## config.mk

```make
export PLATFORM = ihp-sg13g2
export DESIGN_NAME = rf_write_arbiter
export DESIGN_NICKNAME = d
export VERILOG_FILES = /design/src/rtl/rf_pkg.sv /design/src/rtl/rf_write_arbiter_rr_arb2.sv /design/src/rtl/rf_write_arbiter.sv
export SDC_FILE = /design/constraint.sdc
export NUM_CORES = 1
export LEC_CHECK = 0
export BUFFER_PORTS_ARGS = -buffer_cell sg13g2_buf_2
export CAP_MARGIN = 20
export CORE_MARGIN = 17
export CORE_UTILIZATION = 40
export CTS_CLUSTER_DIAMETER = 200
export DETAILED_ROUTE_END_ITERATION = 12
export PLACE_DENSITY = 0.73
export SKIP_CTS_REPAIR_TIMING = 1
export SYNTH_ARGS = -nofsm -noshare
export SYNTH_HDL_FRONTEND = slang
export SYNTH_SLANG_ARGS = --single-unit
```

## constraint.sdc

```tcl
create_clock -name CLK -period 2.1 [get_ports CLK]
set_input_delay 0.42 -clock CLK [delete_from_list [all_inputs] [get_ports CLK]]
set_output_delay 0.42 -clock CLK [all_outputs]
set_load 0.005 [all_outputs]
```

## src/rtl/rf_pkg.sv

```systemverilog
// Shared constants and types for the register-file write arbiter.
// REG_COUNT/REG_ADDR_W describe the 8-entry register file, REQ_EXE/REQ_LD
// name the two requesters by their grant bit index, R0 is register zero.
package rf_pkg;

  localparam int REG_COUNT  = 8;
  localparam int REG_ADDR_W = 3;

  localparam logic REQ_EXE = 1'b0;
  localparam logic REQ_LD  = 1'b1;

  localparam logic [REG_ADDR_W-1:0] R0 = 3'd0;

  typedef logic [REG_ADDR_W-1:0] reg_addr_t;

endpackage

```

## src/rtl/rf_write_arbiter_rr_arb2.sv

```systemverilog
// rr_arb2: two-way round-robin arbiter.
// Ports:
//   clk_i    clock
//   rst_i    asynchronous active-high reset (priority back to requester 0)
//   req_i    request vector, bit k = requester k
//   enable_i 0 = grant nothing and freeze the priority pointer
//   grant_o  one-hot grant, or zero when nothing is granted
// A lone requester always wins; on contention the pointer decides, and the
// pointer then favours the requester that lost.
module rr_arb2 (
  input  logic       clk_i,
  input  logic       rst_i,
  input  logic [1:0] req_i,
  input  logic       enable_i,
  output logic [1:0] grant_o
);

  logic prio_q;
  logic prio_d;

  // Grant selection and next priority pointer
  always_comb begin
    grant_o = 2'b00;
    prio_d  = prio_q;
    if (enable_i) begin
      case (req_i)
        2'b01:   grant_o = 2'b01;
        2'b10:   grant_o = 2'b10;
        2'b11:   grant_o = prio_q ? 2'b10 : 2'b01;
        default: grant_o = 2'b00;
      endcase
    end else begin
      grant_o = 2'b00;
    end
    // The winner gives up priority to the other requester
    if (grant_o[0]) begin
      prio_d = 1'b1;
    end else if (grant_o[1]) begin
      prio_d = 1'b0;
    end else begin
      prio_d = prio_q;
    end
  end

  // Priority pointer register
  always_ff @(posedge clk_i or posedge rst_i) begin
    if (rst_i) begin
      prio_q <= 1'b0;
    end else begin
      prio_q <= prio_d;
    end
  end

endmodule

```

## src/rtl/rf_write_arbiter.sv

```systemverilog
// rf_write_arbiter: merges the execute-unit (req0) and load-unit (req1)
// write streams onto the single register-file write port.
// Ports:
//   CLK, RST                      clock, asynchronous active-high reset
//   stall_i                       1 = grant nothing this cycle
//   reqN_valid/dest/data/ready    valid/ready write request from requester N
//   regWrite_o/destReg_o/writeData_o  registered register-file write port
//   grant_id_o                    requester behind the current write/drop
//   dropped_o                     pulse: accepted write to R0 suppressed
// Readies are combinational from valid; the accepted write shows up on the
// write port one cycle later.
module rf_write_arbiter
  import rf_pkg::*;
#(
  parameter int W_width = 32,
  parameter int ZERO_R0 = 0
) (
  input  logic                  CLK,
  input  logic                  RST,
  input  logic                  stall_i,
  input  logic                  req0_valid,
  input  logic [REG_ADDR_W-1:0] req0_dest,
  input  logic [W_width-1:0]    req0_data,
  output logic                  req0_ready,
  input  logic                  req1_valid,
  input  logic [REG_ADDR_W-1:0] req1_dest,
  input  logic [W_width-1:0]    req1_data,
  output logic                  req1_ready,
  output logic                  regWrite_o,
  output logic [REG_ADDR_W-1:0] destReg_o,
  output logic [W_width-1:0]    writeData_o,
  output logic                  grant_id_o,
  output logic                  dropped_o
);

  logic [1:0]         grant_s;
  logic               arb_en_s;
  logic               xfer_s;
  logic               win_id_s;
  reg_addr_t          win_dest_s;
  logic [W_width-1:0] win_data_s;
  logic               drop_s;

  logic               regWrite_q, regWrite_d;
  reg_addr_t          destReg_q, destReg_d;
  logic [W_width-1:0] writeData_q, writeData_d;
  logic               grant_id_q, grant_id_d;
  logic               dropped_q, dropped_d;

  // Readies must be low while reset is held, not just after the first edge
  assign arb_en_s = !RST && !stall_i;

  rr_arb2 u_arb (
    .clk_i    (CLK),
    .rst_i    (RST),
    .req_i    ({req1_valid, req0_valid}),
    .enable_i (arb_en_s),
    .grant_o  (grant_s)
  );

  assign req0_ready = grant_s[REQ_EXE];
  assign req1_ready = grant_s[REQ_LD];

  assign xfer_s     = |grant_s;
  assign win_id_s   = grant_s[REQ_LD];
  assign win_dest_s = win_id_s ? req1_dest : req0_dest;
  assign win_data_s = win_id_s ? req1_data : req0_data;
  assign drop_s     = (ZERO_R0 != 0) && (win_dest_s == R0);

  // Output stage next state: load on a transfer, otherwise hold data and idle
  always_comb begin
    regWrite_d  = 1'b0;
    dropped_d   = 1'b0;
    destReg_d   = destReg_q;
    writeData_d = writeData_q;
    grant_id_d  = grant_id_q;
    if (xfer_s) begin
      destReg_d   = win_dest_s;
      writeData_d = win_data_s;
      grant_id_d  = win_id_s;
      if (drop_s) begin
        dropped_d = 1'b1;
      end else begin
        regWrite_d = 1'b1;
      end
    end else begin
      regWrite_d = 1'b0;
      dropped_d  = 1'b0;
    end
  end

  // Output stage registers
  always_ff @(posedge CLK or posedge RST) begin
    if (RST) begin
      regWrite_q  <= 1'b0;
      destReg_q   <= 3'd0;
      writeData_q <= '0;
      grant_id_q  <= 1'b0;
      dropped_q   <= 1'b0;
    end else begin
      regWrite_q  <= regWrite_d;
      destReg_q   <= destReg_d;
      writeData_q <= writeData_d;
      grant_id_q  <= grant_id_d;
      dropped_q   <= dropped_d;
    end
  end

  assign regWrite_o  = regWrite_q;
  assign destReg_o   = destReg_q;
  assign writeData_o = writeData_q;
  assign grant_id_o  = grant_id_q;
  assign dropped_o   = dropped_q;

endmodule

```

== Word-level counts from Yosys, hierarchy flattened ==
Cells that the tools add are included.
Storage, ports and cells
  register bits: 38
  logic and storage cells: 21
Operators by class
  equality and inequality tests: 3
  muxes and demuxes: 8
  reduce and logical (&&, ||, !) cells: 5
Operator list (count)
  2-to-1 mux 32 bit: 1
  case mux 2 bit (3 select lines): 1
  equality test 2 bit (second input constant): 2
  2-to-1 mux 2 bit: 2
  2-to-1 mux 1 bit: 3
  2-to-1 mux 3 bit: 1
  equality test 2 x 1 -> 1 bit (second input constant): 1
  logical NOT 1 bit: 2
  nonzero test 2 bit: 1
  OR reduction 2 bit: 1
  logical AND 1 bit: 1

== Logic depth before layout (Yosys ltp) ==
Gate-level depths: netlist of the first run.
  word-level depth: 5
  mapped depth: 7
  depth with buffers taken out: 5

== Cells and area by module ==
From an unflattened synthesis of the first run, not the netlist that was laid out.
Unflattened totals
  cell total of the unflattened synthesis: 132
  area total of the unflattened synthesis: 3512.7 µm²
Modules (own cells, without submodules)
  rf_write_arbiter: instances 1, cells an instance 122, area each 3389.3 µm², seq. area each 1812.6 µm²
  rr_arb2: instances 1, cells an instance 10, area each 123.4 µm², seq. area each 49.0 µm²

== Least setup slack after synthesis of the first run ==
Ideal clock, no wire load.
  kind: input to output
  start: input RST
  end: output req1_ready
  arrival: 0.826 ns
  data required time: 1.680 ns
  slack: 0.854 ns
  stages on the path: 5
  path buffers: 2
  cells stage by stage: nor2_2 -> nand3_1 -> buf_8 -> inv_16 -> buf_16
Between the ends
  longest elaborated chain between the ends: 3
Ends and longest elaborated chain
  start, declared: line rf_write_arbiter.sv:19  | input logic RST,
  logical NOT 1 bit (no source line)
  logical AND 1 bit: line rf_write_arbiter.sv:51  | assign arb_en_s = !RST && !stall_i;
  2-to-1 mux 2 bit: line rf_write_arbiter_rr_arb2.sv:25  | if (enable_i) begin
  end, declared: line rf_write_arbiter.sv:28  | output logic req1_ready,
No other way between the ends.

== Worst setup path in the final report of the first run ==
Same ends and word-level chain as after synthesis.

==> out/qor.csv, run 1 <==
metric,value,unit
critical_path_class,primary input to output port,
drc,0,
grt_pass1_wl,12.2,mm
drt_iter0_markers,87,
pre_cts_slack,0.462,ns
reg2reg_slack,0.79,ns
mostFrequentLayoutCells,"buf_2 (116), inv_1 (40), dfrbpq_1 (38)",
diodes,0,
initial_core_util,0.421,
crit_family,buffers and inverters,
postLayoutCellArea,4680,sq um
finalPower,1730,uW
gp_congestion,0.534,
drv_fanout,0,
taps,0,
end_kind,output port,
vdd_drop_max,0.00368,V
ys_types,18,
hpwl,7.14,mm
detail_route.wl_per_cell,24.2,um
netlist_area,3590,sq um
synth_seq_cells,38,
fp.dieW,129,um
finalCriticalPeriod,1.39,ns
cts_tree,done,
yosys_warnings,1,
clockRootBuffer,buf_4,
coreArea,8530,sq um
metal4_usage,0,
nFillCells,500,
drv_cap,0,
critPathBufInv,4,
final.setup.tns,0,ns
holdWs,0.295,ns
vias_per_cell,5.10,
ys.flop_type,dfrbpq_1,
grt_pass1_vias,1965,
clock_skew,0.00408,ns
worstMarginPinSlew,0.260,ns
max_freq,0.720,GHz
clock_path_buffers,2,
clkLatencyLatePin,0.22,ns
die-height,129,um
synthToLayoutAreaGrowth,30.5,%
p_leak,0.269,uW
pin_count,115,
clkTransAtPathRegs,0.04,ns
synth_area_per_cell,17.3,sq um
crit_slowest_cell,buf_2,
reg2reg_from,u_arb.prio_q$_DFFE_PP0P_,
relSlewSlack,0.896,
hp-class,flop to flop,
synth_cells,208,
crit_start,RST,
syn_nets,283,
antenna_found_initial,0,
synthTopCellsByArea,"dfrbpq_1 (52%), a21oi_2 (11%), a22oi_1 (11%)",
die_area,16600,sq um
grt_most_used_layer,Metal2,
num_rows,24,
use_metal3,0.112,
worstSetupEndpoint,req1_ready,
seq_area_frac_synth,0.519,
first_pass_iters,4,
arrival,0.97,ns
ant_nets,0,
drive_gt1_frac,0.449,
use_metal2,0.167,
numCtsBuffers,9,
routed-via-count,1761,
htreeDepth,3,
cpPeakStageDelay,0.17,ns
hold_violations,0,
p_per_area,369,nW/um^2
crit_fanout,7,
grt_overflow,0,
cp-start-kind,primary input,
timing.rr.end,writeData_o[4]$_DFFE_PP0P_,
wl,8.37,mm
grt_use_total,0.0684,
grt_max_degree,9,
cp.depth,6,
status,"finished, final reports clean",
setup_violations,0,
post-route-period-util,0.662,
slew_violations,0,
port_buffers,113,
crit_required,1.68,ns
final_common_cell,buf_2,
crit_top_cell,buf_2,
rsz0062_at_grt,false,
synth.largest_area_cell,dfrbpq_1,
setup_ws,0.711,ns
reg2reg_depth,8,
clock_sinks,38,
hp-start,writeData_o[11]$_DFFE_PP0P_,
crit_chain,"buf_2, nor2_2, nand3_1, buf_2, inv_16, buf_2",
synth_top_area_share,0.519,
placed_cell_area,4540,sq um
nNetsFinal,420,
cells in the mapped netlist, types with 2 or more instances:
library cell / instances
dfrbpq_1: 38
inv_1: 38
nand2_1: 36
a22oi_1: 35
a21oi_2: 28
a21oi_1: 7
buf_4: 5
buf_1: 4
buf_16: 3
buf_2: 3
a21o_1: 2
nand2b_1: 2
nand3_1: 2
cells by family (layout without fill, tap and decap cells):
| family | after synthesis | after routing | synth area share |
|---|---|---|---|
| other | 1 | 1 | 0.00202 |
| buffers and inverters | 55 | 192 | 0.148 |
| AOI/OAI and AO/OA | 72 | 72 | 0.244 |
| DFF | 38 | 38 | 0.519 |
| and+or+nand+nor | 42 | 42 | 0.0880 |
per-stage QoR:
step | utilization | cells
2_1_floorplan | - | 208
3_3_place_gp | 0.532 | 334
3_5_place_dp | 0.532 | 334
4_1_cts | 0.549 | 345
5_1_grt | 0.549 | 345
6_report | 0.549 | 345
tightest hold or removal path: cells and delay by family (launching register included):
family	cells	cell delay, ns
AOI/OAI and AO/OA	1	0.05
buffers and inverters	1	0.03
DFF	1	0.18
state kept, by name (all words and copies together) (netlist names):
| register | cells |
|---|---|
| u_arb.prio_q | 1 |
| destReg_o | 3 |
| regWrite_o | 1 |
| writeData_o | 32 |
| grant_id_o | 1 |
worst min-delay path by stage:
stage                                             end  slack, ns  cells after the start
final                     writeData_o[11]$_DFFE_PP0P_       0.29                      2
after detailed placement  writeData_o[19]$_DFFE_PP0P_       0.29                      2
after global routing      writeData_o[19]$_DFFE_PP0P_       0.31                      2
after global placement    writeData_o[29]$_DFFE_PP0P_       0.28                      2
after CTS                 writeData_o[11]$_DFFE_PP0P_       0.30                      2
after floorplan              destReg_o[0]$_DFFE_PP0P_       0.28                      2
area by class of cell:
type,instances,area [sq um],share of cell area
multi-input cells,114,1190,0.254
repair buffers,142,1240,0.265
inverters,39,241,0.0515
flip-flops and latches,38,1860,0.397
clock buffers,9,131,0.0279
tie cells,1,7.26,0.00155
clock inverters,2,10.9,0.00232
power by group:
group          switching (uW)  internal [uW]
clock                     158            160
combinational             135            149
sequential               34.8           1090
per-layer routing:
metal | part of all wire | routed length [um]
Metal4 | 0.0075 | 63
Metal3 | 0.45 | 3760
Metal5 | 0 | 0
Metal2 | 0.54 | 4540
(Power assumes the default switching activity.)
==> inputs of run 2 (changes only) <==
ABC_AREA = 1   (was unset)
clock period = 1.25 ns   (was 2.1 ns; I/O delays follow)
==> run 2 against run 1 <==
Against the previous run: synthesized area is 19% higher; clock-buffer cell count stayed put; synthesized cell count is 53% higher; via count is 32% higher; worst setup slack worse by 0.59 ns; global-route usage is 0.52 points higher; routed wire length is 21% higher; critical path type is now flop to output port; largest cell class unchanged; largest power group unchanged; highest routed layer unchanged.
==> out/qor.csv, run 2 <==
metric,value,unit
status,"finished, final reports clean",
fin_cells,464,
pre_cts_slack,0.0531,ns
finalCriticalPeriod,1.13,ns
arrival,0.88,ns
cts_tree,done,
crit_required,1.00,ns
detail_route.wl_per_cell,21.8,um
largest_reg_flops,32,
taps,0,
vias_per_cell,5.01,
fp.dieW,137,um
synth_cells,318,
ant_nets,0,
hp-class,primary input to flop,
gp_congestion,0.588,
p_leak,0.319,uW
holdWs,0.278,ns
mostFrequentLayoutCells,"buf_2 (123), nand2_1 (76), inv_1 (76)",
vdd_drop_max,0.00967,V
drc,0,
hold_violations,0,
die-height,137,um
coreArea,10100,sq um
synth_area_per_cell,13.5,sq um
synthToLayoutAreaGrowth,26.9,%
postLayoutCoreUtil,0.538,
drv_fanout,0,
port_buffers,113,
routed-via-count,2326,
drive_gt1_frac,0.366,
hpwl,8.65,mm
relSlewSlack,0.928,
rsz0062_at_grt,false,
diodes,0,
htreeDepth,3,
synth_seq_cells,38,
final.setup.tns,0,ns
cp-start-kind,flop,
final_common_cell,buf_2,
grt_pass1_wl,15.6,mm
clkLatencyLatePin,0.22,ns
synth_top_area_share,0.435,
yosysMostFrequentCell,nand2_1,
p_per_area,628,nW/um^2
antenna_found_initial,0,
slew_violations,0,
wl,10.1,mm
post-route-period-util,0.906,
clock_skew,0.00611,ns
nNetsFinal,539,
syn_nets,393,
drv_cap,0,
grt_overflow,0,
ys.flop_type,dfrbpq_1,
drt_iter0_markers,130,
clkTransAtPathRegs,0.04,ns
critical_path_class,flop to output port,
setup_violations,0,
synth.largest_area_cell,dfrbpq_1,
clockRootBuffer,buf_4,
grt_use_total,0.0736,
numCtsBuffers,9,
setup_ws,0.117,ns
clock_path_buffers,2,
seq_area_frac_synth,0.435,
dp_cells,451,
synthTopCellsByArea,"dfrbpq_1 (43%), nand3_1 (15%), nand2_1 (13%)",
nFillCells,609,
initial_core_util,0.424,
synthTopCellsByCount,"nand2_1 (76), inv_1 (74), nand3_1 (72), dfrbpq_1 (38), nand2_2 (32)",
multiInputGateArea,1600,sq um
crit_fanout,5,
clock_sinks,38,
num_rows,26,
max_freq,0.883,GHz
first_pass_iters,4,
pin_count,115,
end_kind,output port,
ys_types,17,
worstMarginPinSlew,0.181,ns
reg2reg_slack,0.16,ns
grt_pass1_vias,2421,
layout.area.seq,1860,sq um
netlist_area,4280,sq um
grt_max_degree,9,
yosys_warnings,1,
die_area,18900,sq um
## run 2: metrics by stage
step	area, sq um	power [uW]
finish	5430	3410
global route	5430	3580
CTS	5410	3450
detailed placement	5270	2900
global placement	5270	2880
floorplan	4280	2530
## run 2: area by class of cell
cell class / count / share of cell area
clock buffers: 9 / 0.0240
clock inverters: 2 / 0.00200
inverters: 76 / 0.0825
multi-input cells: 184 / 0.294
flip-flops and latches: 38 / 0.343
tie cells: 1 / 0.00134
repair buffers: 154 / 0.253
## run 2: metal layers
layer   vias to the layer above  global-route usage  routed length, um
Metal5                        -                   0                  0
Metal3                       43               0.113               4510
Metal1                     1270                   -                  -
Metal2                     1013               0.191               5400
Metal4                        0                   0                226
## run 2: cells by family (layout without fill, tap and decap cells)
kind of cell | count (synthesis) | after routing | share of synthesized area
AOI/OAI and AO/OA | 2 | 2 | 0.00508
buffers and inverters | 95 | 241 | 0.190
DFF | 38 | 38 | 0.435
other | 1 | 1 | 0.00169
and+or+nand+nor | 182 | 182 | 0.368
## run 2: critical path, stage by stage, from the launching register on
cell and delay (ns):
dfrbpq_2 0.20, inv_4 0.03, nand2_2 0.04, nand3_1 0.12, buf_2 0.12, inv_1 0.06, buf_2 0.09
## run 2: final timing paths
check / to / start / cells past startpoint
min reg2reg: writeData_o[23]$_DFFE_PP0P_ / writeData_o[23]$_DFFE_PP0P_ / 2
max: req1_ready / u_arb.prio_q$_DFFE_PP0P_ / 6
max in group asynchronous: writeData_o[21]$_DFFE_PP0P_ / RST / 4
min: writeData_o[9]$_DFFE_PP0P_ / req0_data[9] / 5
min in group asynchronous: u_arb.prio_q$_DFFE_PP0P_ / RST / 2
max reg2reg: writeData_o[24]$_DFFE_PP0P_ / u_arb.prio_q$_DFFE_PP0P_ / 9
## run 2: power by group
group          internal, uW  total [uW]  switching, uW
Clock                   268         535            267
Sequential             2020        2150            132
Combinational           382         719            338
==> inputs of run 3 (changes only) <==
RECOVER_POWER = 25   (was unset)
==> run 3 against run 2 <==
Against the previous run: core utilization fell by 0.18 points; final cell count unchanged; clock-buffer cell count did not move; fmax shrank 0.63%; critical path type unchanged.
==> out/qor.csv, run 3 (synthesized netlist as in run 2, its figures left out) <==
metric,value,unit
drc,0,
clkLatencyLatePin,0.22,ns
finalCriticalPeriod,1.14,ns
status,"finished, final reports clean",
p_per_area,629,nW/um^2
hpwl,8.65,mm
initial_core_util,0.424,
holdWs,0.278,ns
hp-class,primary input to flop,
crit_chain,"inv_4, nand2_2, nand3_1, buf_2, inv_1, buf_2",
critPathBufInv,4,
clock_path_buffers,2,
clock_sinks,38,
arrival,0.89,ns
crit_family,buffers and inverters,
clkTransAtPathRegs,0.04,ns
nNetsFinal,539,
synthToLayoutAreaGrowth,26.4,%
crit_fanout,5,
port_buffers,113,
finalPower,3410,uW
crit_top_cell,buf_2,
die_area,18900,sq um
critical_path_class,flop to output port,
rsz0062_at_grt,false,
routed-via-count,2326,
clock_skew,0.00621,ns
drive_gt1_frac,0.362,
largest_reg_flops,32,
first_pass_iters,4,
gp_congestion,0.588,
post-route-period-util,0.912,
pin_count,115,
grt_max_degree,9,
cts_tree,done,
wl_metal4,221,um
grt_pass1_wl,15.6,mm
detail_route.wl_per_cell,21.9,um
wl,10.2,mm
p_leak,0.320,uW
mostFrequentLayoutCells,"buf_2 (122), nand2_1 (76), inv_1 (76)",
crit_slowest_cell,dfrbpq_2,
drv_cap,0,
drt_iter0_markers,130,
cp-start-kind,flop,
fp.dieW,137,um
grt_pass1_vias,2421,
relSlewSlack,0.928,
htreeDepth,3,
num_rows,26,
final.setup.tns,0,ns
clockRootBuffer,buf_4,
worstMarginPinSlew,0.181,ns
diodes,0,
max_freq,0.877,GHz
vdd_drop_max,0.00967,V
hold_violations,0,
numCtsBuffers,9,
coreArea,10100,sq um
setup_violations,0,
grt_overflow,0,
die-height,137,um
final_common_cell,buf_2,
end_kind,output port,
slew_violations,0,
cpPeakStageDelay,0.20,ns
grt_use_total,0.0736,
taps,0,
drv_fanout,0,
ant_nets,0,
wl_metal2,5.43,mm
crit_required,1.00,ns
dr_wl_metal3,4.51,mm
vias_per_cell,5.01,
antenna_found_initial,0,
postLayoutCoreUtil,0.536,
[run 3: cell types whose count changed in the layout (fill, tap and decap cells not counted)]
cell | before | now
buf_1 | 29 | 31
buf_8 | 2 | 1
buf_2 | 123 | 122
[run 3: per-layer routing]
layer | share of wire | GRT usage
Metal2 | 0.53 | 0.191
Metal3 | 0.44 | 0.113
Metal4 | 0.022 | 0
Metal5 | 0 | 0
[run 3: power breakdown]
| group | total, uW | internal, uW | switching [uW] |
|---|---|---|---|
| Combinational | 717 | 379 | 338 |
| Clock | 535 | 268 | 267 |
| Sequential | 2150 | 2020 | 132 |
[run 3: worst paths after layout]
kind,from,end,slack [ns],cells after the start
max reg2reg,u_arb.prio_q$_DFFE_PP0P_,writeData_o[24]$_DFFE_PP0P_,0.15,9
max in group asynchronous,RST,writeData_o[21]$_DFFE_PP0P_,0.46,4
min,req0_data[9],writeData_o[9]$_DFFE_PP0P_,0.28,5
min in group asynchronous,RST,u_arb.prio_q$_DFFE_PP0P_,0.32,2
min reg2reg,writeData_o[23]$_DFFE_PP0P_,writeData_o[23]$_DFFE_PP0P_,0.29,2
max,u_arb.prio_q$_DFFE_PP0P_,req1_ready,0.11,6
[run 3: metrics by stage]
stage	cells	cell area, sq um	worst slack [ns]
6_report	464	5410	0.110
3_5_place_dp	451	5270	0.0531
2_1_floorplan	318	4280	0.131
3_3_place_gp	451	5270	0.0910
4_1_cts	462	5410	-0.00374
5_1_grt	464	5410	0.00293
[run 3: area by class of cell]
cell class,instances,area (sq um)
Clock buffer,9,131
Fill cell,610,4680
Timing Repair Buffer,154,1360
Multi-Input combinational cell,184,1600
Clock inverter,2,10.9
Sequential cell,38,1860
Tie cell,1,7.26
Inverter,76,448
[run 3: worst register-to-register path, delay by kind of cell, from the launching register on]
| family | cells | stage delay [ns] |
|---|---|---|
| buffers and inverters | 4 | 0.42 |
| flip-flops | 1 | 0.20 |
| AND/OR/NAND/NOR | 5 | 0.35 |
